This run uses the ASAP7 PDK with modified .lib files. The gates' delay, capacitance and power values were changed, so the results differ from those of the original ASAP7. The other PDK files (.lef, .gds, wire RC) are unchanged.

File: src/rtl/uart_operand_sender_pkg.sv
// uart_operand_sender_pkg
//   Shared definitions for the UART operand sender: FSM state encoding,
//   BRAM byte-enable constants and the BRAM address width.
package uart_operand_sender_pkg;

  localparam int ADDR_W = 32;

  localparam logic [3:0] BRAM_WE_ALL  = 4'b1111;
  localparam logic [3:0] BRAM_WE_NONE = 4'b0000;

  typedef enum logic [2:0] {
    ST_IDLE      = 3'd0,
    ST_RD_ADDR   = 3'd1,
    ST_RD_WAIT   = 3'd2,
    ST_SEND      = 3'd3,
    ST_WAIT_RESP = 3'd4,
    ST_WR_BACK   = 3'd5,
    ST_FIN       = 3'd6
  } state_t;

endpackage

File: src/rtl/uart_operand_sender_if.sv
// uart_operand_sender_if
//   Bus bundle between the operand sender and its environment:
//     BRAM port A : a_addr, a_en, a_we, a_din, a_rst (to BRAM), a_dout (from BRAM)
//     UART TX     : m_axis_tdata, m_axis_tvalid (to UART), m_axis_tready (from UART)
//     UART RX     : s_axis_tdata, s_axis_tvalid (from UART), s_axis_tready (to UART)
//   master = the sender, slave = the BRAM/UART side.
interface uart_operand_sender_if;
  import uart_operand_sender_pkg::*;

  logic [ADDR_W-1:0] a_addr;
  logic              a_en;
  logic [3:0]        a_we;
  logic [31:0]       a_din;
  logic              a_rst;
  logic [31:0]       a_dout;

  logic [7:0]        m_axis_tdata;
  logic              m_axis_tvalid;
  logic              m_axis_tready;

  logic [7:0]        s_axis_tdata;
  logic              s_axis_tvalid;
  logic              s_axis_tready;

  modport master (
    output a_addr, a_en, a_we, a_din, a_rst,
    input  a_dout,
    output m_axis_tdata, m_axis_tvalid,
    input  m_axis_tready,
    input  s_axis_tdata, s_axis_tvalid,
    output s_axis_tready
  );

  modport slave (
    input  a_addr, a_en, a_we, a_din, a_rst,
    output a_dout,
    input  m_axis_tdata, m_axis_tvalid,
    output m_axis_tready,
    output s_axis_tdata, s_axis_tvalid,
    input  s_axis_tready
  );

endinterface

File: src/rtl/uart_operand_sender_resp_timer.sv
// resp_timer
//   Response timeout counter, built only when RESP_TIMEOUT_EN is defined.
//   Ports:
//     clk, rst  : clock, synchronous active-high reset
//     load      : clear the count (issued when WAIT_RESP is entered)
//     enable    : count one cycle (high while in WAIT_RESP)
//     expired   : high once TIMEOUT_CYCLES enabled cycles have elapsed
//                 (i.e. during the last allowed cycle)
`ifdef RESP_TIMEOUT_EN
module resp_timer #(
  parameter int TIMEOUT_CYCLES = 1000000
) (
  input  logic clk,
  input  logic rst,
  input  logic load,
  input  logic enable,
  output logic expired
);

  logic [31:0] count_q;

  assign expired = (count_q == 32'(TIMEOUT_CYCLES - 1));

  always_ff @(posedge clk) begin
    if (rst || load) begin
      count_q <= '0;
    end else if (enable && !expired) begin
      count_q <= count_q + 32'd1;
    end
  end

endmodule
`endif

File: src/rtl/uart_operand_sender.sv
// uart_operand_sender
//   Host-side initiator for the UART byte-add service. On start it reads
//   NUM_OPS operand words from BRAM, sends their low bytes over UART TX,
//   waits for the one-byte sum on UART RX, writes it to BRAM at
//   base_addr+NUM_OPS and pulses done.
//   Ports:
//     clk, rst   : clock, synchronous active-high reset
//     start      : transaction request (only honoured in IDLE)
//     base_addr  : first operand address, latched on accepted start
//     busy       : transaction in progress
//     done, err  : one-cycle completion pulse / timeout flag with done
//     result     : last received result byte
//     bus        : BRAM port A and UART TX/RX streams (master modport)
//   Optional feature macro: RESP_TIMEOUT_EN (response timeout via resp_timer);
//   without it WAIT_RESP waits forever and err is tied low.
module uart_operand_sender
  import uart_operand_sender_pkg::*;
#(
  parameter int NUM_OPS        = 2,
  parameter int TIMEOUT_CYCLES = 1000000
) (
  input  logic                 clk,
  input  logic                 rst,
  input  logic                 start,
  input  logic [ADDR_W-1:0]    base_addr,
  output logic                 busy,
  output logic                 done,
  output logic                 err,
  output logic [7:0]           result,
  uart_operand_sender_if.master bus
);

  localparam logic [7:0]        LAST_IDX = 8'(NUM_OPS - 1);
  localparam logic [ADDR_W-1:0] WB_OFS   = ADDR_W'(NUM_OPS);

  if (NUM_OPS < 1 || NUM_OPS > 255 || TIMEOUT_CYCLES < 1) begin : g_param_check
    $error("uart_operand_sender: NUM_OPS must be 1..255 and TIMEOUT_CYCLES >= 1");
  end

  state_t            state_q, state_d;
  logic [ADDR_W-1:0] base_q, base_d;
  logic [7:0]        idx_q, idx_d;
  logic              busy_q, busy_d;
  logic              done_q, done_d;
  logic [7:0]        result_q, result_d;
  logic [ADDR_W-1:0] a_addr_q, a_addr_d;
  logic              a_en_q, a_en_d;
  logic [3:0]        a_we_q, a_we_d;
  logic [31:0]       a_din_q, a_din_d;
  logic [7:0]        tdata_q, tdata_d;
  logic              tvalid_q, tvalid_d;

  // Only the operand's low byte is transmitted.
  logic unused_dout;
  assign unused_dout = ^bus.a_dout[31:8];

`ifdef RESP_TIMEOUT_EN
  logic err_q, err_d;
  logic timer_load;
  logic expired;

  resp_timer #(
    .TIMEOUT_CYCLES(TIMEOUT_CYCLES)
  ) u_resp_timer (
    .clk    (clk),
    .rst    (rst),
    .load   (timer_load),
    .enable (state_q == ST_WAIT_RESP),
    .expired(expired)
  );

  assign err = err_q;
`else
  assign err = 1'b0;
`endif

  assign busy   = busy_q;
  assign done   = done_q;
  assign result = result_q;

  assign bus.a_addr        = a_addr_q;
  assign bus.a_en          = a_en_q;
  assign bus.a_we          = a_we_q;
  assign bus.a_din         = a_din_q;
  assign bus.a_rst         = 1'b0;
  assign bus.m_axis_tdata  = tdata_q;
  assign bus.m_axis_tvalid = tvalid_q;
  assign bus.s_axis_tready = 1'b1;

  // BRAM and stream outputs are registered: each value is computed on the
  // transition into the state in which it must be visible.
  always_comb begin
    state_d  = state_q;
    base_d   = base_q;
    idx_d    = idx_q;
    busy_d   = busy_q;
    done_d   = 1'b0;
    result_d = result_q;
    a_addr_d = a_addr_q;
    a_en_d   = 1'b0;
    a_we_d   = BRAM_WE_NONE;
    a_din_d  = a_din_q;
    tdata_d  = tdata_q;
    tvalid_d = tvalid_q;
`ifdef RESP_TIMEOUT_EN
    err_d      = 1'b0;
    timer_load = 1'b0;
`endif

    case (state_q)
      ST_IDLE: begin
        if (start) begin
          base_d   = base_addr;
          idx_d    = '0;
          busy_d   = 1'b1;
          a_addr_d = base_addr;
          a_en_d   = 1'b1;
          state_d  = ST_RD_ADDR;
        end
      end

      ST_RD_ADDR: begin
        state_d = ST_RD_WAIT;
      end

      ST_RD_WAIT: begin
        tdata_d  = bus.a_dout[7:0];
        tvalid_d = 1'b1;
        state_d  = ST_SEND;
      end

      ST_SEND: begin
        // RX bytes are ignored here, even one coinciding with the last handshake.
        if (bus.m_axis_tready) begin
          tvalid_d = 1'b0;
          if (idx_q == LAST_IDX) begin
            state_d = ST_WAIT_RESP;
`ifdef RESP_TIMEOUT_EN
            timer_load = 1'b1;
`endif
          end else begin
            idx_d    = idx_q + 8'd1;
            a_addr_d = base_q + ADDR_W'(idx_q + 8'd1);
            a_en_d   = 1'b1;
            state_d  = ST_RD_ADDR;
          end
        end
      end

      ST_WAIT_RESP: begin
        if (bus.s_axis_tvalid) begin
          result_d = bus.s_axis_tdata;
          a_addr_d = base_q + WB_OFS;
          a_en_d   = 1'b1;
          a_we_d   = BRAM_WE_ALL;
          a_din_d  = {24'h0, bus.s_axis_tdata};
          state_d  = ST_WR_BACK;
        end
`ifdef RESP_TIMEOUT_EN
        else if (expired) begin
          // Give up: no write-back, result keeps its previous value.
          done_d  = 1'b1;
          err_d   = 1'b1;
          busy_d  = 1'b0;
          state_d = ST_FIN;
        end
`endif
      end

      ST_WR_BACK: begin
        done_d  = 1'b1;
        busy_d  = 1'b0;
        state_d = ST_FIN;
      end

      ST_FIN: begin
        state_d = ST_IDLE;
      end

      default: begin
        state_d = ST_IDLE;
      end
    endcase
  end

  always_ff @(posedge clk) begin
    if (rst) begin
      state_q  <= ST_IDLE;
      base_q   <= '0;
      idx_q    <= '0;
      busy_q   <= 1'b0;
      done_q   <= 1'b0;
      result_q <= '0;
      a_addr_q <= '0;
      a_en_q   <= 1'b0;
      a_we_q   <= BRAM_WE_NONE;
      a_din_q  <= '0;
      tdata_q  <= '0;
      tvalid_q <= 1'b0;
`ifdef RESP_TIMEOUT_EN
      err_q    <= 1'b0;
`endif
    end else begin
      state_q  <= state_d;
      base_q   <= base_d;
      idx_q    <= idx_d;
      busy_q   <= busy_d;
      done_q   <= done_d;
      result_q <= result_d;
      a_addr_q <= a_addr_d;
      a_en_q   <= a_en_d;
      a_we_q   <= a_we_d;
      a_din_q  <= a_din_d;
      tdata_q  <= tdata_d;
      tvalid_q <= tvalid_d;
`ifdef RESP_TIMEOUT_EN
      err_q    <= err_d;
`endif
    end
  end

endmodule

File: src/flat_wrapper.sv
// flat-port wrapper written by rule: the top's interface ports become plain ports
module uart_operand_sender_flat import uart_operand_sender_pkg::*;
#(
  parameter int NUM_OPS        = 2,
  parameter int TIMEOUT_CYCLES = 1000000
)
  (clk, rst, start, base_addr, busy, done, err, result, bus_a_addr, bus_a_en, bus_a_we, bus_a_din, bus_a_rst, bus_a_dout, bus_m_axis_tdata, bus_m_axis_tvalid, bus_m_axis_tready, bus_s_axis_tdata, bus_s_axis_tvalid, bus_s_axis_tready);
  uart_operand_sender_if bus_i ();
  input  logic clk;
  input  logic rst;
  input  logic start;
  input  logic [ADDR_W-1:0] base_addr;
  output logic busy;
  output logic done;
  output logic err;
  output logic [7:0] result;
  output wire logic [$bits(bus_i.a_addr)-1:0] bus_a_addr;
  output wire logic [$bits(bus_i.a_en)-1:0] bus_a_en;
  output wire logic [$bits(bus_i.a_we)-1:0] bus_a_we;
  output wire logic [$bits(bus_i.a_din)-1:0] bus_a_din;
  output wire logic [$bits(bus_i.a_rst)-1:0] bus_a_rst;
  input wire logic [$bits(bus_i.a_dout)-1:0] bus_a_dout;
  output wire logic [$bits(bus_i.m_axis_tdata)-1:0] bus_m_axis_tdata;
  output wire logic [$bits(bus_i.m_axis_tvalid)-1:0] bus_m_axis_tvalid;
  input wire logic [$bits(bus_i.m_axis_tready)-1:0] bus_m_axis_tready;
  input wire logic [$bits(bus_i.s_axis_tdata)-1:0] bus_s_axis_tdata;
  input wire logic [$bits(bus_i.s_axis_tvalid)-1:0] bus_s_axis_tvalid;
  output wire logic [$bits(bus_i.s_axis_tready)-1:0] bus_s_axis_tready;
  assign bus_a_addr = bus_i.a_addr;
  assign bus_a_en = bus_i.a_en;
  assign bus_a_we = bus_i.a_we;
  assign bus_a_din = bus_i.a_din;
  assign bus_a_rst = bus_i.a_rst;
  assign bus_i.a_dout = bus_a_dout;
  assign bus_m_axis_tdata = bus_i.m_axis_tdata;
  assign bus_m_axis_tvalid = bus_i.m_axis_tvalid;
  assign bus_i.m_axis_tready = bus_m_axis_tready;
  assign bus_i.s_axis_tdata = bus_s_axis_tdata;
  assign bus_i.s_axis_tvalid = bus_s_axis_tvalid;
  assign bus_s_axis_tready = bus_i.s_axis_tready;
  uart_operand_sender #(.NUM_OPS(NUM_OPS), .TIMEOUT_CYCLES(TIMEOUT_CYCLES)) u_core (.clk(clk), .rst(rst), .start(start), .base_addr(base_addr), .busy(busy), .done(done), .err(err), .result(result), .bus(bus_i));
endmodule
File: config.mk
export PLATFORM = asap7
export DESIGN_NAME = uart_operand_sender_flat
export DESIGN_NICKNAME = d
export VERILOG_FILES = /design/src/rtl/uart_operand_sender_pkg.sv /design/src/rtl/uart_operand_sender_if.sv /design/src/rtl/uart_operand_sender_resp_timer.sv /design/src/rtl/uart_operand_sender.sv /design/src/flat_wrapper.sv
export SDC_FILE = /design/constraint.sdc
export NUM_CORES = 1
export LEC_CHECK = 0
export CAP_MARGIN = 20
export CORE_ASPECT_RATIO = 0.75
export CORE_UTILIZATION = 55
export CORNER = TC
export DETAILED_ROUTE_END_ITERATION = 7
export DONT_BUFFER_PORTS = 1
export PLACE_DENSITY = 0.84
export SYNTH_ARGS = -nofsm -noshare
export SYNTH_HDL_FRONTEND = slang
export SYNTH_SLANG_ARGS = --single-unit
export TC_NLDM_LIB_FILES = /design/modified/asap7sc7p5t_AO_RVT_TT_nldm_211120.lib /design/modified/asap7sc7p5t_INVBUF_RVT_TT_nldm_220122.lib /design/modified/asap7sc7p5t_OA_RVT_TT_nldm_211120.lib /design/modified/asap7sc7p5t_SIMPLE_RVT_TT_nldm_211120.lib /design/modified/asap7sc7p5t_SEQ_RVT_TT_nldm_220123.lib
File: constraint.sdc
# times in ps, capacitances in fF
create_clock -name clk -period 1200 [get_ports clk]
set_input_delay 60 -clock clk [delete_from_list [all_inputs] [get_ports clk]]
set_output_delay 60 -clock clk [all_outputs]
set_load 2 [all_outputs]
File: asap7_excerpts/config.mk
# Excerpt of asap7/config.mk
# A value set with ?= is a default, which the design's own settings replace.
export DONT_USE_CELLS          = *x1p*_ASAP7* *xp*_ASAP7*
export DONT_USE_CELLS          += SDF* ICG*
export PLACE_DENSITY ?= 0.60
export MIN_ROUTING_LAYER       ?= M2
export MIN_CLK_ROUTING_LAYER   ?= M4
export MAX_ROUTING_LAYER       ?= M7
File: asap7_excerpts/tech.lef
# Excerpt of asap7/lef/asap7_tech_1x_201209.lef
LAYER M1
  TYPE ROUTING ;
  DIRECTION VERTICAL ;
  PITCH 0.036 ;
  WIDTH 0.018 ;
END M1
LAYER M2
  TYPE ROUTING ;
  DIRECTION HORIZONTAL ;
  WIDTH 0.018 ;
  PITCH 0.045 0.036 ;
END M2
LAYER M3
  TYPE ROUTING ;
  DIRECTION VERTICAL ;
  PITCH 0.036 ;
  WIDTH 0.018 ;
END M3
LAYER M4
  TYPE ROUTING ;
  DIRECTION HORIZONTAL ;
  PITCH 0.048 ;
  WIDTH 0.024 ;
END M4
LAYER M5
  TYPE ROUTING ;
  DIRECTION VERTICAL ;
  PITCH 0.048 ;
  WIDTH 0.024 ;
END M5
LAYER M6
  TYPE ROUTING ;
  DIRECTION HORIZONTAL ;
  PITCH 0.064 ;
  WIDTH 0.032 ;
END M6
LAYER M7
  TYPE ROUTING ;
  DIRECTION VERTICAL ;
  PITCH 0.064 ;
  WIDTH 0.032 ;
  TYPE ROUTING ;
  DIRECTION VERTICAL ;
END M7
# Excerpt of asap7/lef/asap7sc7p5t_28_R_1x_220121a.lef
SITE asap7sc7p5t
  CLASS CORE ;
  SIZE 0.054 BY 0.270 ;
END asap7sc7p5t
File: asap7_excerpts/setRC.tcl
# Excerpt of asap7/setRC.tcl
# Resistance in kohm and capacitance in fF, per um of wire. Final timing uses extracted values instead.
set_layer_rc -layer M2 -resistance 4.62311E-02 -capacitance 1.84542E-01
set_layer_rc -layer M3 -resistance 3.63251E-02 -capacitance 1.53955E-01
set_layer_rc -layer M4 -resistance 2.03083E-02 -capacitance 1.89434E-01
set_layer_rc -layer M5 -resistance 1.93005E-02 -capacitance 1.71593E-01
set_layer_rc -layer M6 -resistance 1.18619E-02 -capacitance 1.76146E-01
set_layer_rc -layer M7 -resistance 1.25311E-02 -capacitance 1.47030E-01
set_wire_rc -signal -resistance 3.23151E-02 -capacitance 1.73323E-01
set_wire_rc -clock -resistance 5.13971E-02 -capacitance 1.44549E-01
File: asap7_excerpts/modified/cells.lib
/* modified .lib: these are not the original PDK's values */
/* Excerpt of the modified library that the flow read. It holds, for a selection of cell families,
   the type with the most total area after synthesis (run 1). It also covers part of the worst setup
   path after synthesis (run 1). Delay tables are given for some arcs of that path, cut to the rows
   and columns near its slews and loads. Of an arc's conditions, only those that set its delay on
   the path are kept. Further tables are examples, with their first few index points only. All files
   have the units and conditions of the first. Other cells, attributes and tables are omitted. */
/* /design/modified/asap7sc7p5t_AO_RVT_TT_nldm_211120.lib (modified) */
library (asap7sc7p5t_AO_RVT_TT_nldm_211120) {
  delay_model : table_lookup;
  capacitive_load_unit (1,ff);
  leakage_power_unit : "1pW";
  time_unit : "1ps";
  voltage_unit : "1V";
  nom_voltage : 0.7;
  lu_table_template (delay_template_7x7_x1) {
    variable_1 : input_net_transition;
    variable_2 : total_output_net_capacitance;
  }
  cell (AO221x1_ASAP7_75t_R) {
    area : 0.1458;
    leakage_power () {
      value : 147.409;
    }
    pin (Y) {
      direction : output;
      function : "(A1 * A2) + (B1 * B2) + (C)";
      timing () {
        related_pin : "B1";
        timing_sense : positive_unate;
        timing_type : combinational;
        when : "(A1 * !A2 * B2 * !C)";
        cell_fall (delay_template_7x7_x1) {
          index_1 ("5, 10");
          index_2 ("0.72, 1.44");
          values ( \
            "24.197, 27.4306", \
            "25.325, 28.5484" \
          );
        }
      }
    }
    pin (A1) {
      direction : input;
      capacitance : 0.552135;
    }
    pin (A2) {
      direction : input;
      capacitance : 0.511999;
    }
    pin (B1) {
      direction : input;
      capacitance : 0.605868;
    }
    pin (B2) {
      direction : input;
      capacitance : 0.567396;
    }
    pin (C) {
      direction : input;
      capacitance : 0.56354;
    }
  }
}
/* /design/modified/asap7sc7p5t_INVBUF_RVT_TT_nldm_220122.lib (modified) */
library (asap7sc7p5t_INVBUF_RVT_TT_nldm_211120) {
  lu_table_template (delay_template_7x7_x1) {
    variable_1 : input_net_transition;
    variable_2 : total_output_net_capacitance;
  }
  power_lut_template (power_template_7x7_x1) {
    variable_1 : input_transition_time;
    variable_2 : total_output_net_capacitance;
  }
  cell (BUFx2_ASAP7_75t_R) {
    area : 0.0729;
    leakage_power () {
      value : 170.532;
    }
    pin (Y) {
      direction : output;
      function : "A";
      timing () {
        related_pin : "A";
        timing_sense : positive_unate;
        timing_type : combinational;
        cell_rise (delay_template_7x7_x1) {
          index_1 ("5, 10, 20");
          index_2 ("1.44, 2.88, 5.76");
          values ( \
            "13.1971, 15.7809, 20.437", \
            "14.5824, 17.1119, 21.8533", \
            "17.0999, 19.6466, 24.282" \
          );
        }
      }
      internal_power () {
        related_pin : "A";
        rise_power (power_template_7x7_x1) {
          index_1 ("5, 10, 20");
          index_2 ("1.44, 2.88, 5.76");
          values ( \
            "0.220717, 0.231272, 0.240803", \
            "0.216088, 0.225767, 0.23656", \
            "0.206452, 0.212631, 0.219561" \
          );
        }
      }
    }
    pin (A) {
      direction : input;
      capacitance : 0.496879;
    }
  }
  cell (INVx1_ASAP7_75t_R) {
    area : 0.04374;
    leakage_power () {
      value : 136.082;
    }
    pin (Y) {
      direction : output;
      function : "!A";
      timing () {
        related_pin : "A";
        timing_sense : negative_unate;
        timing_type : combinational;
        cell_rise (delay_template_7x7_x1) {
          index_1 ("5, 10");
          index_2 ("0.72, 1.44");
          values ( \
            "7.25251, 10.3333", \
            "9.13433, 12.1967" \
          );
        }
      }
    }
    pin (A) {
      direction : input;
      capacitance : 0.77491;
    }
  }
}
/* /design/modified/asap7sc7p5t_OA_RVT_TT_nldm_211120.lib (modified) */
library (asap7sc7p5t_OA_RVT_TT_nldm_211120) {
  lu_table_template (delay_template_7x7_x1) {
    variable_1 : input_net_transition;
    variable_2 : total_output_net_capacitance;
  }
  power_lut_template (power_template_7x7_x1) {
    variable_1 : input_transition_time;
    variable_2 : total_output_net_capacitance;
  }
  cell (OA211x2_ASAP7_75t_R) {
    area : 0.11664;
    leakage_power () {
      value : 405.622;
    }
    pin (Y) {
      direction : output;
      function : "(A1 * B * C) + (A2 * B * C)";
      internal_power () {
        related_pin : "C";
        when : "(!A1 * A2 * B)";
        rise_power (power_template_7x7_x1) {
          index_1 ("5, 10, 20");
          index_2 ("1.44, 2.88, 5.76");
          values ( \
            "0.248133, 0.256284, 0.266697", \
            "0.245534, 0.253868, 0.264997", \
            "0.243683, 0.251378, 0.261838" \
          );
        }
      }
    }
    pin (A1) {
      direction : input;
      capacitance : 0.497854;
    }
    pin (A2) {
      direction : input;
      capacitance : 0.527246;
    }
    pin (B) {
      direction : input;
      capacitance : 0.401688;
    }
    pin (C) {
      direction : input;
      capacitance : 0.412543;
    }
  }
  cell (OA21x2_ASAP7_75t_R) {
    area : 0.10206;
    pin (Y) {
      direction : output;
      function : "(A1 * B) + (A2 * B)";
      timing () {
        related_pin : "B";
        timing_sense : positive_unate;
        timing_type : combinational;
        when : "(A1 * !A2)";
        cell_fall (delay_template_7x7_x1) {
          index_1 ("10, 20, 40");
          index_2 ("1.44, 2.88, 5.76");
          values ( \
            "15.7165, 18.2238, 22.5521", \
            "18.7383, 21.2456, 25.5908", \
            "23.8514, 26.454, 30.8761" \
          );
        }
      }
    }
    pin (A1) {
      direction : input;
      capacitance : 0.565778;
    }
    pin (A2) {
      direction : input;
      capacitance : 0.596589;
    }
    pin (B) {
      direction : input;
      capacitance : 0.584107;
    }
  }
}
/* /design/modified/asap7sc7p5t_SIMPLE_RVT_TT_nldm_211120.lib (modified) */
library (asap7sc7p5t_SIMPLE_RVT_TT_nldm_211120) {
  lu_table_template (delay_template_7x7_x1) {
    variable_1 : input_net_transition;
    variable_2 : total_output_net_capacitance;
  }
  cell (AND3x1_ASAP7_75t_R) {
    area : 0.08748;
    leakage_power () {
      value : 226.71;
    }
    pin (Y) {
      direction : output;
      function : "(A * B * C)";
    }
    pin (A) {
      direction : input;
      capacitance : 0.542575;
    }
    pin (B) {
      direction : input;
      capacitance : 0.508774;
    }
    pin (C) {
      direction : input;
      capacitance : 0.508107;
    }
  }
  cell (AND4x2_ASAP7_75t_R) {
    area : 0.11664;
    pin (Y) {
      direction : output;
      function : "(A * B * C * D)";
      timing () {
        related_pin : "D";
        timing_sense : positive_unate;
        timing_type : combinational;
        cell_fall (delay_template_7x7_x1) {
          index_1 ("10, 20");
          index_2 ("1.44, 2.88, 5.76");
          values ( \
            "19.1894, 22.0466, 26.9934", \
            "22.7504, 25.6054, 30.5408" \
          );
        }
      }
    }
    pin (A) {
      direction : input;
      capacitance : 0.546574;
    }
    pin (B) {
      direction : input;
      capacitance : 0.507063;
    }
    pin (C) {
      direction : input;
      capacitance : 0.504788;
    }
    pin (D) {
      direction : input;
      capacitance : 0.520551;
    }
  }
  cell (FAx1_ASAP7_75t_R) {
    area : 0.20412;
    leakage_power () {
      value : 335.259;
    }
    pin (CON) {
      direction : output;
      function : "(!A * !B) + (!A * !CI) + (!B * !CI)";
      timing () {
        related_pin : "A";
        timing_sense : negative_unate;
        timing_type : combinational;
        cell_rise (delay_template_7x7_x1) {
          index_1 ("5, 10, 20");
          index_2 ("0.72, 1.44, 2.88");
          values ( \
            "13.7948, 17.8414, 25.8905", \
            "14.9439, 19.0291, 27.0683", \
            "17, 21.0801, 29.1513" \
          );
        }
      }
    }
    pin (SN) {
      direction : output;
      function : "(A * B * !CI) + (A * !B * CI) + (!A * B * CI) + (!A * !B * !CI)";
    }
    pin (A) {
      direction : input;
      capacitance : 1.88177;
    }
    pin (B) {
      direction : input;
      capacitance : 2.05661;
    }
    pin (CI) {
      direction : input;
      capacitance : 1.53929;
    }
  }
  cell (NAND2x1_ASAP7_75t_R) {
    area : 0.08748;
    leakage_power () {
      value : 188.857;
    }
    pin (Y) {
      direction : output;
      function : "(!A) + (!B)";
      timing () {
        related_pin : "A";
        timing_sense : negative_unate;
        timing_type : combinational;
        cell_rise (delay_template_7x7_x1) {
          index_1 ("5, 10");
          index_2 ("0.72, 1.44");
          values ( \
            "11.2073, 14.4086", \
            "13.0599, 16.3663" \
          );
        }
      }
    }
    pin (A) {
      direction : input;
      capacitance : 1.13871;
    }
    pin (B) {
      direction : input;
      capacitance : 1.13888;
    }
  }
  cell (NOR2x1_ASAP7_75t_R) {
    area : 0.08748;
    leakage_power () {
      value : 107.502;
    }
    pin (Y) {
      direction : output;
      function : "(!A * !B)";
      timing () {
        related_pin : "A";
        timing_sense : negative_unate;
        timing_type : combinational;
        cell_rise (delay_template_7x7_x1) {
          index_1 ("5, 10");
          index_2 ("0.72, 1.44");
          values ( \
            "8.16661, 10.6354", \
            "9.48967, 11.9779" \
          );
        }
      }
    }
    pin (A) {
      direction : input;
      capacitance : 1.16158;
    }
    pin (B) {
      direction : input;
      capacitance : 1.17993;
    }
  }
  cell (OR3x1_ASAP7_75t_R) {
    area : 0.08748;
    leakage_power () {
      value : 147.192;
    }
    pin (Y) {
      direction : output;
      function : "(A) + (B) + (C)";
    }
    pin (A) {
      direction : input;
      capacitance : 0.798537;
    }
    pin (B) {
      direction : input;
      capacitance : 0.746634;
    }
    pin (C) {
      direction : input;
      capacitance : 0.74702;
    }
  }
  cell (OR5x1_ASAP7_75t_R) {
    area : 0.11664;
    pin (Y) {
      direction : output;
      function : "(A) + (B) + (C) + (D) + (E)";
      timing () {
        related_pin : "E";
        timing_sense : positive_unate;
        timing_type : combinational;
        cell_fall (delay_template_7x7_x1) {
          index_1 ("20, 40, 80");
          index_2 ("0.72, 1.44, 2.88, 5.76");
          values ( \
            "58.5819, 64.0585, 72.8672, 87.2169", \
            "62.4909, 67.9841, 76.7803, 91.1282", \
            "68.356, 73.9508, 82.8699, 97.3498" \
          );
        }
      }
    }
    pin (A) {
      direction : input;
      capacitance : 0.697492;
    }
    pin (B) {
      direction : input;
      capacitance : 0.63405;
    }
    pin (C) {
      direction : input;
      capacitance : 0.631808;
    }
    pin (D) {
      direction : input;
      capacitance : 0.632659;
    }
    pin (E) {
      direction : input;
      capacitance : 0.683024;
    }
  }
  cell (TIEHIx1_ASAP7_75t_R) {
    area : 0.04374;
    leakage_power () {
      value : 2.31484;
    }
    pin (H) {
      direction : output;
      function : "1";
    }
  }
  cell (XNOR2x2_ASAP7_75t_R) {
    area : 0.16038;
    leakage_power () {
      value : 560.593;
    }
    pin (Y) {
      direction : output;
      function : "(A * B) + (!A * !B)";
      timing () {
        related_pin : "A";
        timing_sense : positive_unate;
        timing_type : combinational;
        when : "B";
        cell_rise (delay_template_7x7_x1) {
          index_1 ("5, 10, 20");
          index_2 ("1.44, 2.88");
          values ( \
            "18.9925, 22.1977", \
            "19.9939, 23.1987", \
            "21.9437, 25.1379" \
          );
        }
      }
    }
    pin (A) {
      direction : input;
      capacitance : 1.03101;
    }
    pin (B) {
      direction : input;
      capacitance : 0.996769;
    }
  }
}
/* /design/modified/asap7sc7p5t_SEQ_RVT_TT_nldm_220123.lib (modified) */
library (asap7sc7p5t_SEQ_RVT_TT_nldm_220123) {
  lu_table_template (delay_template_7x7) {
    variable_1 : input_net_transition;
    variable_2 : total_output_net_capacitance;
  }
  power_lut_template (passive_power_template_7x1) {
    variable_1 : input_transition_time;
  }
  cell (DFFHQNx1_ASAP7_75t_R) {
    area : 0.2916;
    leakage_power () {
      value : 408.932;
    }
    pin (QN) {
      direction : output;
      function : "IQN";
      timing () {
        related_pin : "CLK";
        timing_sense : non_unate;
        timing_type : rising_edge;
        cell_fall (delay_template_7x7) {
          index_1 ("5, 10, 20");
          index_2 ("2.88, 5.76, 11.52");
          values ( \
            "77.8073, 94.21, 121.444", \
            "80.1017, 96.5049, 123.732", \
            "84.4197, 100.827, 128.063" \
          );
        }
      }
    }
    pin (CLK) {
      direction : input;
      capacitance : 0.488978;
      internal_power () {
        when : "(!D * !QN)";
        fall_power (passive_power_template_7x1) {
          index_1 ("5, 10, 20");
          values ( \
            "0.568099, 0.564701, 0.558861" \
          );
        }
      }
    }
    pin (D) {
      direction : input;
      capacitance : 0.575587;
    }
    ff (IQN,IQNN) {
      clocked_on : "CLK";
      next_state : "!D";
    }
  }
}
# results with the modified .lib
**Cells and area after synthesis (run 1), for the excerpt's cell types**

Instances and area:

| cell type | count | total area (µm²) |
|---|---|---|
| DFFHQNx1 | 96 | 27.994 |
| BUFx2 | 113 | 8.238 |
| OA211x2 | 70 | 8.165 |
| NAND2x1 | 59 | 5.161 |
| OA21x2 | 46 | 4.695 |
| OR3x1 | 48 | 4.199 |
| INVx1 | 85 | 3.718 |
| XNOR2x2 | 21 | 3.368 |
| AO221x1 | 22 | 3.208 |
| NOR2x1 | 30 | 2.624 |
| AND3x1 | 20 | 1.750 |
| OR5x1 | 5 | 0.583 |
| FAx1 | 2 | 0.408 |
| AND4x2 | 1 | 0.117 |
| TIEHIx1 | 1 | 0.044 |
| types not in the excerpt (26) | 195 | 22.293 |
| total | 814 | 96.563 |

**Worst setup path after synthesis (run 1), arc by arc**

OpenSTA, ideal clock, no wires.

- Kind: reg2reg
- Launch clock arrival: 0.0 ps

Arc by arc:

| cell type | timing arc | edges | input transition (ps) | load (fF) | arc delay (ps) |
|---|---|---|---|---|---|
| DFFHQNx1 | CLK->QN | rise->fall | 0.0 | 6.03 | 93.2 |
| OR5x2 | B->Y | fall->fall | 72.3 | 4.65 | 91.5 |
| OR5x2 | E->Y | fall->fall | 39.5 | 4.42 | 86.4 |
| OR5x1 | E->Y | fall->fall | 37.8 | 2.58 | 74.5 |
| OR2x2 | A->Y | fall->fall | 35.7 | 1.70 | 38.2 |
| OA21x2 | B->Y | fall->fall | 15.2 | 0.61 | 15.8 |
| AO221x1 | B1->Y | fall->fall | 7.3 | 1.31 | 27.4 |
| OR3x1 | C->Y | fall->fall | 14.8 | 0.51 | 35.1 |
| AND4x2 | D->Y | fall->fall | 12.9 | 0.57 | 18.5 |

- Arrival time: 480.6 ps
- Data required time: 1193.3 ps
- Path slack: 712.7 ps

# results with the modified .lib
==> results of run 1 <==
## power breakdown
| part | total [W] | switching [W] | internal (W) |
|---|---|---|---|
| clock | 0.0000619 | 0.0000405 | 0.0000214 |
| combinational | 0.0000605 | 0.0000309 | 0.0000295 |
| sequential | 0.000120 | 0.0000135 | 0.000107 |
| total | 0.000243 | 0.0000849 | 0.000158 |
## logic make-up (layout without fill, tap and decap cells)
group	Yosys count	count (layout)	share of synthesized area
adder cells (fa/ha/maj)	5	5	0.008304
other	2	27	0.0009059
buffers and inverters	202	106	0.1289
flip-flops	96	96	0.2899
XOR/XNOR	36	36	0.05994
AND/OR/NAND/NOR	248	248	0.2393
AO/OA/AOI/OAI	225	225	0.2727
## registers in the layout (all words and copies together), names as in the netlist
register and flops:
u_core.bus.a_we 1, u_core.state_q 3, u_core.done 1, u_core.base_q 32, u_core.busy 1, u_core.bus.a_en 1, u_core.idx_q 8, u_core.bus.m_axis_tdata 8
u_core.bus.a_addr 32, u_core.bus.m_axis_tvalid 1, u_core.result 8
## area by class of cell
type / instances / area share
Multi-Input combinational cell: 514 / 0.5967
Sequential cell: 96 / 0.2981
Inverter: 85 / 0.03975
Tap cell: 84 / 0.02609
Tie cell: 27 / 0.01258
Clock inverter: 7 / 0.01242
Clock buffer: 9 / 0.009783
Timing Repair Buffer: 5 / 0.004503
## per-stage QoR
step	std cells	hold slack [ps]	total power, W
6_report	827	7.992	0.0002426
5_1_grt	827	4.592	0.0002491
4_1_cts	827	7.437	0.0002428
3_5_place_dp	810	56.55	0.0001839
3_3_place_gp	810	56.54	0.0001833
2_1_floorplan	839	69.03	0.0001853
## layer usage
metal / up-vias / routed length (um) / global-route usage
M1: 2596 / - / -
M2: 3719 / 764 / 0.2563
M5: 0 / 96 / 0.03197
M6: 0 / 0 / 0
M7: - / 0 / 0
M4: 88 / 348 / 0.05034
M3: 611 / 861 / 0.1794
## worst register-to-register path: cells and delay by family, from the launching register on
family	cells	stage delay, ps
simple gates	5	239
flops	1	115
buf+inv	3	160
compound gates	1	47
## cell usage in the layout, fill, tap and decap left out, types with 18 or more instances in the layout
master,instances
NAND2x1_ASAP7_75t_R,59
OA21x2_ASAP7_75t_R,46
XNOR2x2_ASAP7_75t_R,21
INVx1_ASAP7_75t_R,84
OR2x2_ASAP7_75t_R,33
OA211x2_ASAP7_75t_R,70
TIELOx1_ASAP7_75t_R,26
OAI21x1_ASAP7_75t_R,18
AND3x1_ASAP7_75t_R,20
DFFHQNx1_ASAP7_75t_R,96
AO221x1_ASAP7_75t_R,22
AO21x1_ASAP7_75t_R,24
OR3x1_ASAP7_75t_R,48
NOR2x1_ASAP7_75t_R,30
## final timing paths
kind         slack [ps]                    end
max                 624  u_core.bus.a_addr[31]
min                   8      u_core.state_q[0]
max reg2reg         624  u_core.bus.a_addr[31]
min reg2reg          80  u_core.bus.a_addr[28]
## synthesized netlist by cell type (5+ instances only)
cell | n | share of area
OR3x1_ASAP7_75t_R | 48 | 0.043
AND5x1_ASAP7_75t_R | 6 | 0.0072
OA21x2_ASAP7_75t_R | 46 | 0.049
OAI21x1_ASAP7_75t_R | 18 | 0.022
OR5x1_ASAP7_75t_R | 5 | 0.0060
AND3x1_ASAP7_75t_R | 20 | 0.018
NOR2x1_ASAP7_75t_R | 30 | 0.027
AO32x1_ASAP7_75t_R | 12 | 0.014
XOR2x2_ASAP7_75t_R | 14 | 0.023
AO21x1_ASAP7_75t_R | 24 | 0.022
OR4x1_ASAP7_75t_R | 16 | 0.017
AOI21x1_ASAP7_75t_R | 16 | 0.019
INVx1_ASAP7_75t_R | 85 | 0.039
XNOR2x2_ASAP7_75t_R | 21 | 0.035
NAND2x1_ASAP7_75t_R | 59 | 0.053
AO221x1_ASAP7_75t_R | 22 | 0.033
NAND3x1_ASAP7_75t_R | 5 | 0.0083
AO22x1_ASAP7_75t_R | 7 | 0.0095
DFFHQNx1_ASAP7_75t_R | 96 | 0.29
OR2x2_ASAP7_75t_R | 33 | 0.030
AND2x2_ASAP7_75t_R | 16 | 0.014
BUFx2_ASAP7_75t_R | 113 | 0.085
OA211x2_ASAP7_75t_R | 70 | 0.085
## timing repair
item	4_1_cts	5_1_grt
hold endpoints to repair	9	0
hold buffers	1	0
setup buffers	0	0
==> impl_metrics.sql, run 1 <==
INSERT INTO impl_metrics (metric_group, metric, value, unit) VALUES
('yosys', 'synthesis.area', '96.56', 'um2'),
('outcome', 'outcome', 'completed', ''),
('setup_path', 'worst_setup_path_startpoint', 'u_core.state_q[2]', ''),
('place', 'hpwl', '1434', 'um'),
('detailed_routing', 'routed_wire_length_per_instance', '2.503', 'um'),
('sta', 'timing.max_slew.rel_slack', '0.2238', ''),
('sta', 'grt_setup_unrepaired', 'false', ''),
('setup_path', 'crit_chain', 'INVx1, OR3x1, BUFx3, OR3x1, AND3x1, INVx1, OA21x2, AND5x1, OR3x1', ''),
('setup_path', 'worstRegToRegCells', '9', ''),
('pwr', 'p_per_area', '2584', 'mW/mm2'),
('die', 'effective_utilization_at_floorplan', '0.5592', ''),
('hold_path', 'hp-start', 'rst', ''),
('sta', 'final-hold-violation-count', '0', ''),
('die', 'io_pins', '168', ''),
('finish', 'diodes', '0', ''),
('place', 'detailed_place.area', '91.74', 'um2'),
('global_route', 'grt_pass1_vias', '6123', ''),
('finish', 'final_core_utilization', '0.5437', ''),
('sta', 'worst_pin_slew', '248.4', 'ps'),
('yosys', 'synth_flop_cell', 'DFFHQNx1_ASAP7_75t_R', ''),
('yosys', 'yosys.cell_types.count', '41', ''),
('place', 'detailedPlace.worstSlack', '634.0', 'ps'),
('die', 'core.rowCount', '42', ''),
('yosys', 'sequential_area_share_after_synthesis', '0.2899', ''),
('detailed_routing', 'routed-via-count', '7014', ''),
('setup_path', 'crit_slowest_cell', 'DFFHQNx1_ASAP7_75t_R', ''),
('sta', 'final_critical_path_required_period', '576.4', 'ps'),
('global_route', 'global_route.usage.total', '0.1051', ''),
('clock_network', 'cts.reportedPaths.clkPinSlew', '26', 'ps'),
('die', 'overall_die_area', '233.1', 'um2'),
('flow_run', 'maximum_capacitance_violations', '0', ''),
('setup_path', 'critPathKind', 'reg2reg', ''),
('detailed_routing', 'firstDrtPassIters', '4', ''),
('setup_path', 'timing.critical_path.depth', '9', ''),
('setup_path', 'critical_path.reg2reg.startpoint', 'u_core.state_q[2]', ''),
('detailed_routing', 'viasPerCell', '8.481', ''),
('global_route', 'grt_max_degree', '57', ''),
('sta', 'clk_skew', '3.990', 'ps'),
('sta', 'final.period_utilization', '0.4803', ''),
('global_route', 'globalRouteOverflowTotal', '0', ''),
('clock_network', 'clock_buffers_created_by_tritoncts', '9', ''),
('setup_path', 'path_max_fanout', '21', ''),
('clock_network', 'cts_tree', 'built', ''),
('clock_network', 'ctsResizeCount', '0', ''),
('hold_path', 'type_of_the_most_critical_hold_path', 'in2reg', ''),
('yosys', 'average_cell_area_after_synthesis', '0.1186', 'um2'),
('finish', 'multi_input_comb_area', '56.03', 'um2'),
('place', 'place.gp.congestion', '0.5785', ''),
('setup_path', 'worst_ep_arrival_time', '614', 'ps'),
('setup_path', 'crit_buf_inv', '3', ''),
('setup_path', 'slowest_delay', '115', 'ps'),
('clock_network', 'worst_skew_pair.late_latency', '52', 'ps'),
('detailed_routing', 'drt_wl_total', '2070', 'um'),
('setup_path', 'cpMostUsedCell', 'OR3x1_ASAP7_75t_R', ''),
('die', 'die_y', '13.48', 'um'),
('detailed_routing', 'route.antenna.remaining_nets', '0', ''),
('yosys', 'ys_ff_latch', '96', ''),
('die', 'die_w', '17.30', 'um'),
('clock_network', 'numClockSinks', '96', ''),
('detailed_routing', 'detail_route.iter0.violations', '189', ''),
('finish', 'final_layout_size_suffix_gt1_frac', '0.3136', ''),
('finish', 'regArea', '27.99', 'um2'),
('finish', 'design_area', '93.90', 'um2'),
('sta', 'tns', '0', 'ps'),
('setup_path', 'worstSetupEndpointType', 'flip-flop', ''),
('pwr', 'leakage', '155.6', 'nW'),
('clock_network', 'longest_clk_path_bufs', '2', ''),
('detailed_routing', 'detail_route.drc_violations', '0', ''),
('finish', 'area_growth_syn_to_layout', '-2.763', '%'),
('finish', 'fillers', '911', ''),
('clock_network', 'clock_tree.root_cell', 'BUFx4_ASAP7_75t_R', '');
(Power assumes the default switching activity.)
==> inputs of run 2 (changes only) <==
Settings changed: ABC_AREA from default to 1.
Clock period 1200 ps to 590 ps, I/O delays scaled along.
# results with the modified .lib
==> impl_metrics.sql, run 2 <==
INSERT INTO impl_metrics (metric_group, metric, value, unit) VALUES
('outcome', 'outcome', 'completed', ''),
('sta', 'final-hold-violation-count', '0', ''),
('die', 'fp.coreArea', '173.3', 'um2'),
('yosys', 'synth_area_leader_cell', 'DFFHQNx1_ASAP7_75t_R', ''),
('yosys', 'post_synth_most_frequent_cells', 'INVx1_ASAP7_75t_R, OA21x2_ASAP7_75t_R, DFFHQNx1_ASAP7_75t_R, BUFx2_ASAP7_75t_R, AO21x1_ASAP7_75t_R', ''),
('detailed_routing', 'routed-via-count', '7923', ''),
('yosys', 'average_cell_area_after_synthesis', '0.1145', 'um2'),
('finish', 'diodes', '0', ''),
('setup_path', 'worst_ep_arrival_time', '524', 'ps'),
('clock_network', 'longest_clk_path_bufs', '2', ''),
('die', 'core.rowCount', '42', ''),
('yosys', 'sequential_area_share_after_synthesis', '0.2882', ''),
('clock_network', 'worst_skew_pair.late_latency', '54', 'ps'),
('hold_path', 'hp-start', 'base_addr[24]', ''),
('die', 'overall_die_area', '234.3', 'um2'),
('pwr', 'max-vdd-ir-drop', '0.002809', 'V'),
('detailed_routing', 'drt_wl_total', '2302', 'um'),
('finish', 'final_net_count', '1043', ''),
('yosys', 'synthesis.area', '97.13', 'um2'),
('yosys', 'ys_warn_count', '1', ''),
('setup_path', 'critPathKind', 'reg2reg', ''),
('finish', 'finish.cell_count_without_fillers', '1053', ''),
('yosys', 'synth-async-reset-ratio', '0', ''),
('detailed_routing', 'detail_route.iter0.violations', '135', ''),
('clock_network', 'cts_tree', 'built', ''),
('clock_network', 'post_cts.repair.setup_buffers', '0', ''),
('detailed_routing', 'firstDrtPassIters', '4', ''),
('sta', 'final_critical_path_required_period', '486.8', 'ps'),
('detailed_routing', 'viasPerCell', '7.524', ''),
('setup_path', 'startpoint_type', 'flip-flop', ''),
('yosys', 'synthDominantCellAreaShare', '0.2882', ''),
('yosys', 'yosys.cell_types.count', '42', ''),
('clock_network', 'ctsResizeCount', '0', ''),
('die', 'effective_utilization_at_floorplan', '0.5605', ''),
('pwr', 'leakage', '177.5', 'nW'),
('global_route', 'grt_pass1_vias', '7090', ''),
('sta', 'final-setup-viol-count', '0', ''),
('finish', 'final_common_cell', 'BUFx2_ASAP7_75t_R', ''),
('die', 'die_w', '17.35', 'um'),
('place', 'detailed_place.area', '95.34', 'um2'),
('place', 'dpl.cell_count', '884', ''),
('clock_network', 'clock_tree.root_cell', 'BUFx4_ASAP7_75t_R', ''),
('place', 'count_of_buffers_inserted_at_the_top_level_ports', '0', ''),
('flow_run', 'maximum_capacitance_violations', '0', ''),
('sta', 'final.period_utilization', '0.8251', ''),
('global_route', 'grt_first_pass_wirelength', '3567', 'um'),
('place', 'place.gp.congestion', '0.5964', ''),
('clock_network', 'cts_htree_levels', '3', ''),
('clock_network', 'cts.reportedPaths.clkPinSlew', '28', 'ps'),
('sta', 'grt_setup_unrepaired', 'false', ''),
('global_route', 'grt_max_degree', '65', ''),
('clock_network', 'numClockSinks', '96', ''),
('hold_path', 'type_of_the_most_critical_hold_path', 'in2reg', ''),
('detailed_routing', 'detail_route.drc_violations', '0', ''),
('detailed_routing', 'routed_wire_length_per_instance', '2.186', 'um'),
('clock_network', 'holdBufCountCts', '147', ''),
('die', 'io_pins', '168', ''),
('setup_path', 'worstSetupEndpointType', 'flip-flop', ''),
('setup_path', 'critical_path.endpoint', 'u_core.bus.a_addr[19]', ''),
('sta', 'tns', '0', 'ps'),
('yosys', 'synth_flop_cell', 'DFFHQNx1_ASAP7_75t_R', ''),
('yosys', 'synth.top_cells.by_area', 'DFFHQNx1_ASAP7_75t_R, OA21x2_ASAP7_75t_R, AOI21x1_ASAP7_75t_R', ''),
('place', 'hpwl', '1568', 'um'),
('finish', 'layout.cells.most_common_list', 'BUFx2_ASAP7_75t_R, INVx1_ASAP7_75t_R, OA21x2_ASAP7_75t_R', ''),
('detailed_routing', 'route.antenna.remaining_nets', '0', ''),
('sta', 'timing_max_transition_violations_final', '0', ''),
('setup_path', 'crit_required', '627', 'ps'),
('finish', 'area_growth_syn_to_layout', '11.56', '%'),
('setup_path', 'worstReg2RegEnd', 'u_core.bus.a_addr[19]', ''),
('yosys', 'ys_ff_latch', '96', ''),
('setup_path', 'r2r_setup_slack', '103', 'ps'),
('global_route', 'global_route.usage.total', '0.1184', ''),
('pwr', 'p_per_area', '6270', 'mW/mm2'),
('sta', 'clk_skew', '5.382', 'ps'),
('global_route', 'globalRouteOverflowTotal', '0', ''),
('setup_path', 'path_max_fanout', '21', ''),
('yosys', 'syn-instance-count', '848', ''),
('die', 'die_y', '13.51', 'um'),
('finish', 'final_layout_size_suffix_gt1_frac', '0.3736', ''),
('sta', 'timing.max_slew.rel_slack', '0.4538', ''),
('yosys', 'library_cell_with_the_highest_instance_count_after_synthesis', 'INVx1_ASAP7_75t_R', ''),
('sta', 'fmaxAchievable', '2054', 'MHz'),
('finish', 'design_area', '108.4', 'um2'),
('setup_path', 'worst_setup_path_startpoint', 'u_core.idx_q[0]', ''),
('setup_path', 'critical_path.reg2reg.startpoint', 'u_core.idx_q[0]', ''),
('clock_network', 'clock_buffers_created_by_tritoncts', '9', ''),
('setup_path', 'worstRegToRegCells', '9', ''),
('sta', 'worst_pin_slew', '174.8', 'ps');
run 2: cell types whose count changed after synthesis, moves of 23 or more:
cell	previous run	this run
OR2x2_ASAP7_75t_R	33	0
OR3x1_ASAP7_75t_R	48	4
OA21x2_ASAP7_75t_R	46	113
INVx1_ASAP7_75t_R	85	140
AOI21x1_ASAP7_75t_R	16	59
OA211x2_ASAP7_75t_R	70	10
BUFx2_ASAP7_75t_R	113	76
NAND2x1_ASAP7_75t_R	59	36
AO21x1_ASAP7_75t_R	24	65
run 2: per-stage QoR:
stage	hold WS (ps)	util	total power (W)	worst slack [ps]
after floorplan	29.20	-	0.0005090	193.5
after global placement	27.40	0.5501	0.0005193	107.4
after detailed placement	27.68	0.5501	0.0005216	107.3
after CTS	0.03988	0.6227	0.0006750	107.1
after global routing	1.122	0.6253	0.0006980	86.48
final	1.531	0.6253	0.0006794	103.2
run 2: critical path: stages (launching register included):
cell	delay, ps
DFFHQNx1_ASAP7_75t_R	106
INVx1_ASAP7_75t_R	37
AND4x1_ASAP7_75t_R	33
AND2x2_ASAP7_75t_R	24
NOR2x1_ASAP7_75t_R	25
NOR2x1_ASAP7_75t_R	37
AND2x2_ASAP7_75t_R	69
INVx1_ASAP7_75t_R	70
OA211x2_ASAP7_75t_R	54
AOI21x1_ASAP7_75t_R	11
run 2: how the worst min path moves through the flow:
stage                                     endpoint  slack [ps]  cells past startpoint
after floorplan                 u_core.bus.a_we[2]          29                      1
after global placement    u_core.bus.m_axis_tvalid          27                      1
after detailed placement  u_core.bus.m_axis_tvalid          28                      1
after CTS                         u_core.base_q[4]        0.04                      3
after global routing         u_core.bus.a_addr[24]           1                      4
final                        u_core.bus.a_addr[24]           2                      4
run 2: routing by layer:
metal	wire, um	vias up	global-route usage
M1	-	2981	-
M2	841	4157	0.2905
M3	1009	667	0.2182
M4	363	115	0.04317
M5	83	3	0.02689
M6	4	0	0
M7	0	-	0
run 2: kinds of logic after synthesis:
| kind of cell | Yosys count | share of synthesized area |
|---|---|---|
| and+or+nand+nor | 191 | 0.1915 |
| adders and majority gates | 5 | 0.008256 |
| buffers and inverters | 224 | 0.1282 |
| AOI/OAI and AO/OA | 311 | 0.3514 |
| other | 2 | 0.0009006 |
| xor gates and xnor gates | 19 | 0.03152 |
| DFF | 96 | 0.2882 |
run 2: cell type report:
type,count,area (um2)
tap,84,2.449
clock buffer,10,1.035
sequential,96,27.99
fill,887,64.94
multi-input combinational,526,56.60
inverter,144,6.386
tie,27,1.181
timing repair buffer,160,11.88
clock inverter,6,0.8311
run 2: where the power goes:
part / switching (W) / internal (W) / leakage (nW)
Sequential: 0.0000323 / 0.000246 / 38.4
Clock: 0.0000800 / 0.0000459 / 3.55
Combinational: 0.000145 / 0.000130 / 136
==> inputs of run 3 (changes only) <==
Clock period 590 ps to 499 ps, I/O delays scaled along.
# results with the modified .lib
==> impl_metrics.sql, run 3 (synthesis results as in run 2) <==
INSERT INTO impl_metrics (metric_group, metric, value, unit) VALUES
('setup_path', 'crit_required', '536', 'ps'),
('finish', 'area_growth_syn_to_layout', '12.71', '%'),
('setup_path', 'worstSetupEndpointType', 'flip-flop', ''),
('clock_network', 'longest_clk_path_bufs', '2', ''),
('detailed_routing', 'route.antenna.remaining_nets', '0', ''),
('pwr', 'cellInternalPower', '0.0005312', 'W'),
('finish', 'final_common_cell', 'BUFx2_ASAP7_75t_R', ''),
('place', 'hpwl', '1600', 'um'),
('detailed_routing', 'drt_wl_total', '2301', 'um'),
('finish', 'layout.cells.most_common_list', 'BUFx2_ASAP7_75t_R, INVx1_ASAP7_75t_R, OA21x2_ASAP7_75t_R', ''),
('detailed_routing', 'routed_wire_length_per_instance', '2.159', 'um'),
('clock_network', 'cts.reportedPaths.clkPinSlew', '26', 'ps'),
('pwr', 'p_per_area', '7595', 'mW/mm2'),
('setup_path', 'critPathKind', 'reg2reg', ''),
('sta', 'timing.max_slew.rel_slack', '0.4462', ''),
('sta', 'fmaxAchievable', '2311', 'MHz'),
('pwr', 'p_clk_frac', '0.210', ''),
('finish', 'design_area', '109.5', 'um2'),
('pwr', 'power', '0.0008315', 'W'),
('sta', 'final-setup-viol-count', '0', ''),
('flow_run', 'maximum_capacitance_violations', '0', ''),
('clock_network', 'cts_tree', 'built', ''),
('sta', 'timing_max_transition_violations_final', '0', ''),
('place', 'count_of_buffers_inserted_at_the_top_level_ports', '0', ''),
('die', 'die_w', '17.35', 'um'),
('die', 'die_y', '13.51', 'um'),
('setup_path', 'path_max_fanout', '5', ''),
('finish', 'final_net_count', '1056', ''),
('die', 'effective_utilization_at_floorplan', '0.5605', ''),
('clock_network', 'post_cts.repair.setup_buffers', '0', ''),
('global_route', 'globalRouteOverflowTotal', '0', ''),
('detailed_routing', 'detail_route.iter0.violations', '186', ''),
('die', 'io_pins', '168', ''),
('pwr', 'combinationalPowerShare', '0.396', ''),
('clock_network', 'clock_tree.root_cell', 'BUFx4_ASAP7_75t_R', ''),
('clock_network', 'clock_buffers_created_by_tritoncts', '9', ''),
('detailed_routing', 'detail_route.drc_violations', '0', ''),
('global_route', 'grt_pass1_vias', '7194', ''),
('finish', 'diodes', '0', ''),
('global_route', 'grt_max_degree', '44', ''),
('clock_network', 'worst_skew_pair.late_latency', '51', 'ps'),
('detailed_routing', 'routed-wl-m3', '1017', 'um'),
('global_route', 'global_route.usage.total', '0.1186', ''),
('sta', 'worst_pin_slew', '177.2', 'ps'),
('pwr', 'pwr-share-seq', '0.394', ''),
('finish', 'final_core_utilization', '0.6318', ''),
('sta', 'grt_setup_unrepaired', 'false', ''),
('detailed_routing', 'viasPerCell', '7.468', ''),
('die', 'overall_die_area', '234.3', 'um2'),
('place', 'place.gp.congestion', '0.6063', ''),
('sta', 'final-hold-violation-count', '0', ''),
('detailed_routing', 'firstDrtPassIters', '4', ''),
('clock_network', 'cts_htree_levels', '3', ''),
('clock_network', 'numClockSinks', '96', ''),
('hold_path', 'type_of_the_most_critical_hold_path', 'in2reg', ''),
('pwr', 'max-vdd-ir-drop', '0.003730', 'V'),
('outcome', 'outcome', 'completed', ''),
('place', 'detailed_place.area', '95.83', 'um2'),
('detailed_routing', 'm2_length', '858', 'um'),
('finish', 'final_layout_size_suffix_gt1_frac', '0.3819', ''),
('sta', 'final.period_utilization', '0.8672', ''),
('sta', 'final_critical_path_required_period', '432.7', 'ps'),
('die', 'fp.coreArea', '173.3', 'um2'),
('setup_path', 'startpoint_type', 'flip-flop', ''),
('pwr', 'net-switching-power', '0.0003001', 'W'),
('detailed_routing', 'm4_length', '348', 'um'),
('global_route', 'grt_first_pass_wirelength', '3569', 'um'),
('sta', 'clk_skew', '4.167', 'ps'),
('setup_path', 'worst_ep_arrival_time', '469', 'ps'),
('sta', 'tns', '0', 'ps'),
('pwr', 'leakage', '180.0', 'nW'),
('pwr', 'switching_share', '0.3610', ''),
('die', 'core.rowCount', '42', ''),
('detailed_routing', 'routed-via-count', '7961', '');
run 3: cell count changes in the layout (fill, tap and decap cells not counted), moves of 2 or more:
| cell | change |
|---|---|
| BUFx3_ASAP7_75t_R | +9 |
| BUFx2_ASAP7_75t_R | +7 |
| BUFx16f_ASAP7_75t_R | +2 |
| BUFx6f_ASAP7_75t_R | -2 |
run 3: critical path, stage by stage (launching register included):
cell                  delay, ps
DFFHQNx1_ASAP7_75t_R        108
XNOR2x2_ASAP7_75t_R          47
FAx1_ASAP7_75t_R             18
INVx1_ASAP7_75t_R            23
FAx1_ASAP7_75t_R             35
INVx1_ASAP7_75t_R            22
NOR3x1_ASAP7_75t_R           19
AOI21x1_ASAP7_75t_R          15
OAI21x1_ASAP7_75t_R          21
AOI21x1_ASAP7_75t_R          28
INVx2_ASAP7_75t_R            26
AND3x1_ASAP7_75t_R           29
OAI21x1_ASAP7_75t_R          10
AOI21x1_ASAP7_75t_R          13
run 3: worst paths after layout:
check,from,end,slack [ps],cells after the start
setup / recovery,u_core.idx_q[0],u_core.bus.a_addr[27],66,13
hold / removal,base_addr[10],u_core.bus.a_addr[10],0.5,4
setup reg to reg,u_core.idx_q[0],u_core.bus.a_addr[27],66,13
hold reg to reg,u_core.bus.a_addr[3],u_core.bus.a_addr[3],73,1
run 3: final cells by class:
class                           instances  area, um2
Multi-Input combinational cell        526      56.60
Inverter                              144      6.386
Tap cell                               84      2.449
Timing Repair Buffer                  173      12.82
Sequential cell                        96      27.99
Tie cell                               27      1.181
Clock buffer                           12      1.633
Fill cell                             893      63.82
Clock inverter                          4     0.4228
run 3: timing repair:
item | 4_1_cts | 5_1_grt
hold buffers | 158 | 1
hold endpoints to repair | 86 | 1
resized for setup | 0 | 0
run 3: routing by layer:
layer | vias to the layer above | track usage | share of wire
M1 | 3008 | - | -
M2 | 4162 | 0.2905 | 0.37
M3 | 678 | 0.2215 | 0.44
M4 | 113 | 0.04151 | 0.15
M5 | 0 | 0.02583 | 0.033
M6 | 0 | 0 | 0
M7 | - | 0 | 0
run 3: metrics by stage:
step	hold WS (ps)	setup WS [ps]	cells
final	0.4845	66.26	1066
after global routing	1.216	51.35	1066
after CTS	0.5057	70.05	1065
after detailed placement	21.97	70.69	891
after global placement	21.99	72.45	891
after floorplan	24.65	102.5	873
run 3: power by group through the flow:
stage	logic (W)	registers (W)	clock network, W
global placement	0.000280	0.000337	0
floorplan	0.000271	0.000331	0
global route	0.000343	0.000331	0.000181
CTS	0.000326	0.000327	0.000174
finish	0.000329	0.000328	0.000174
detailed placement	0.000281	0.000337	0
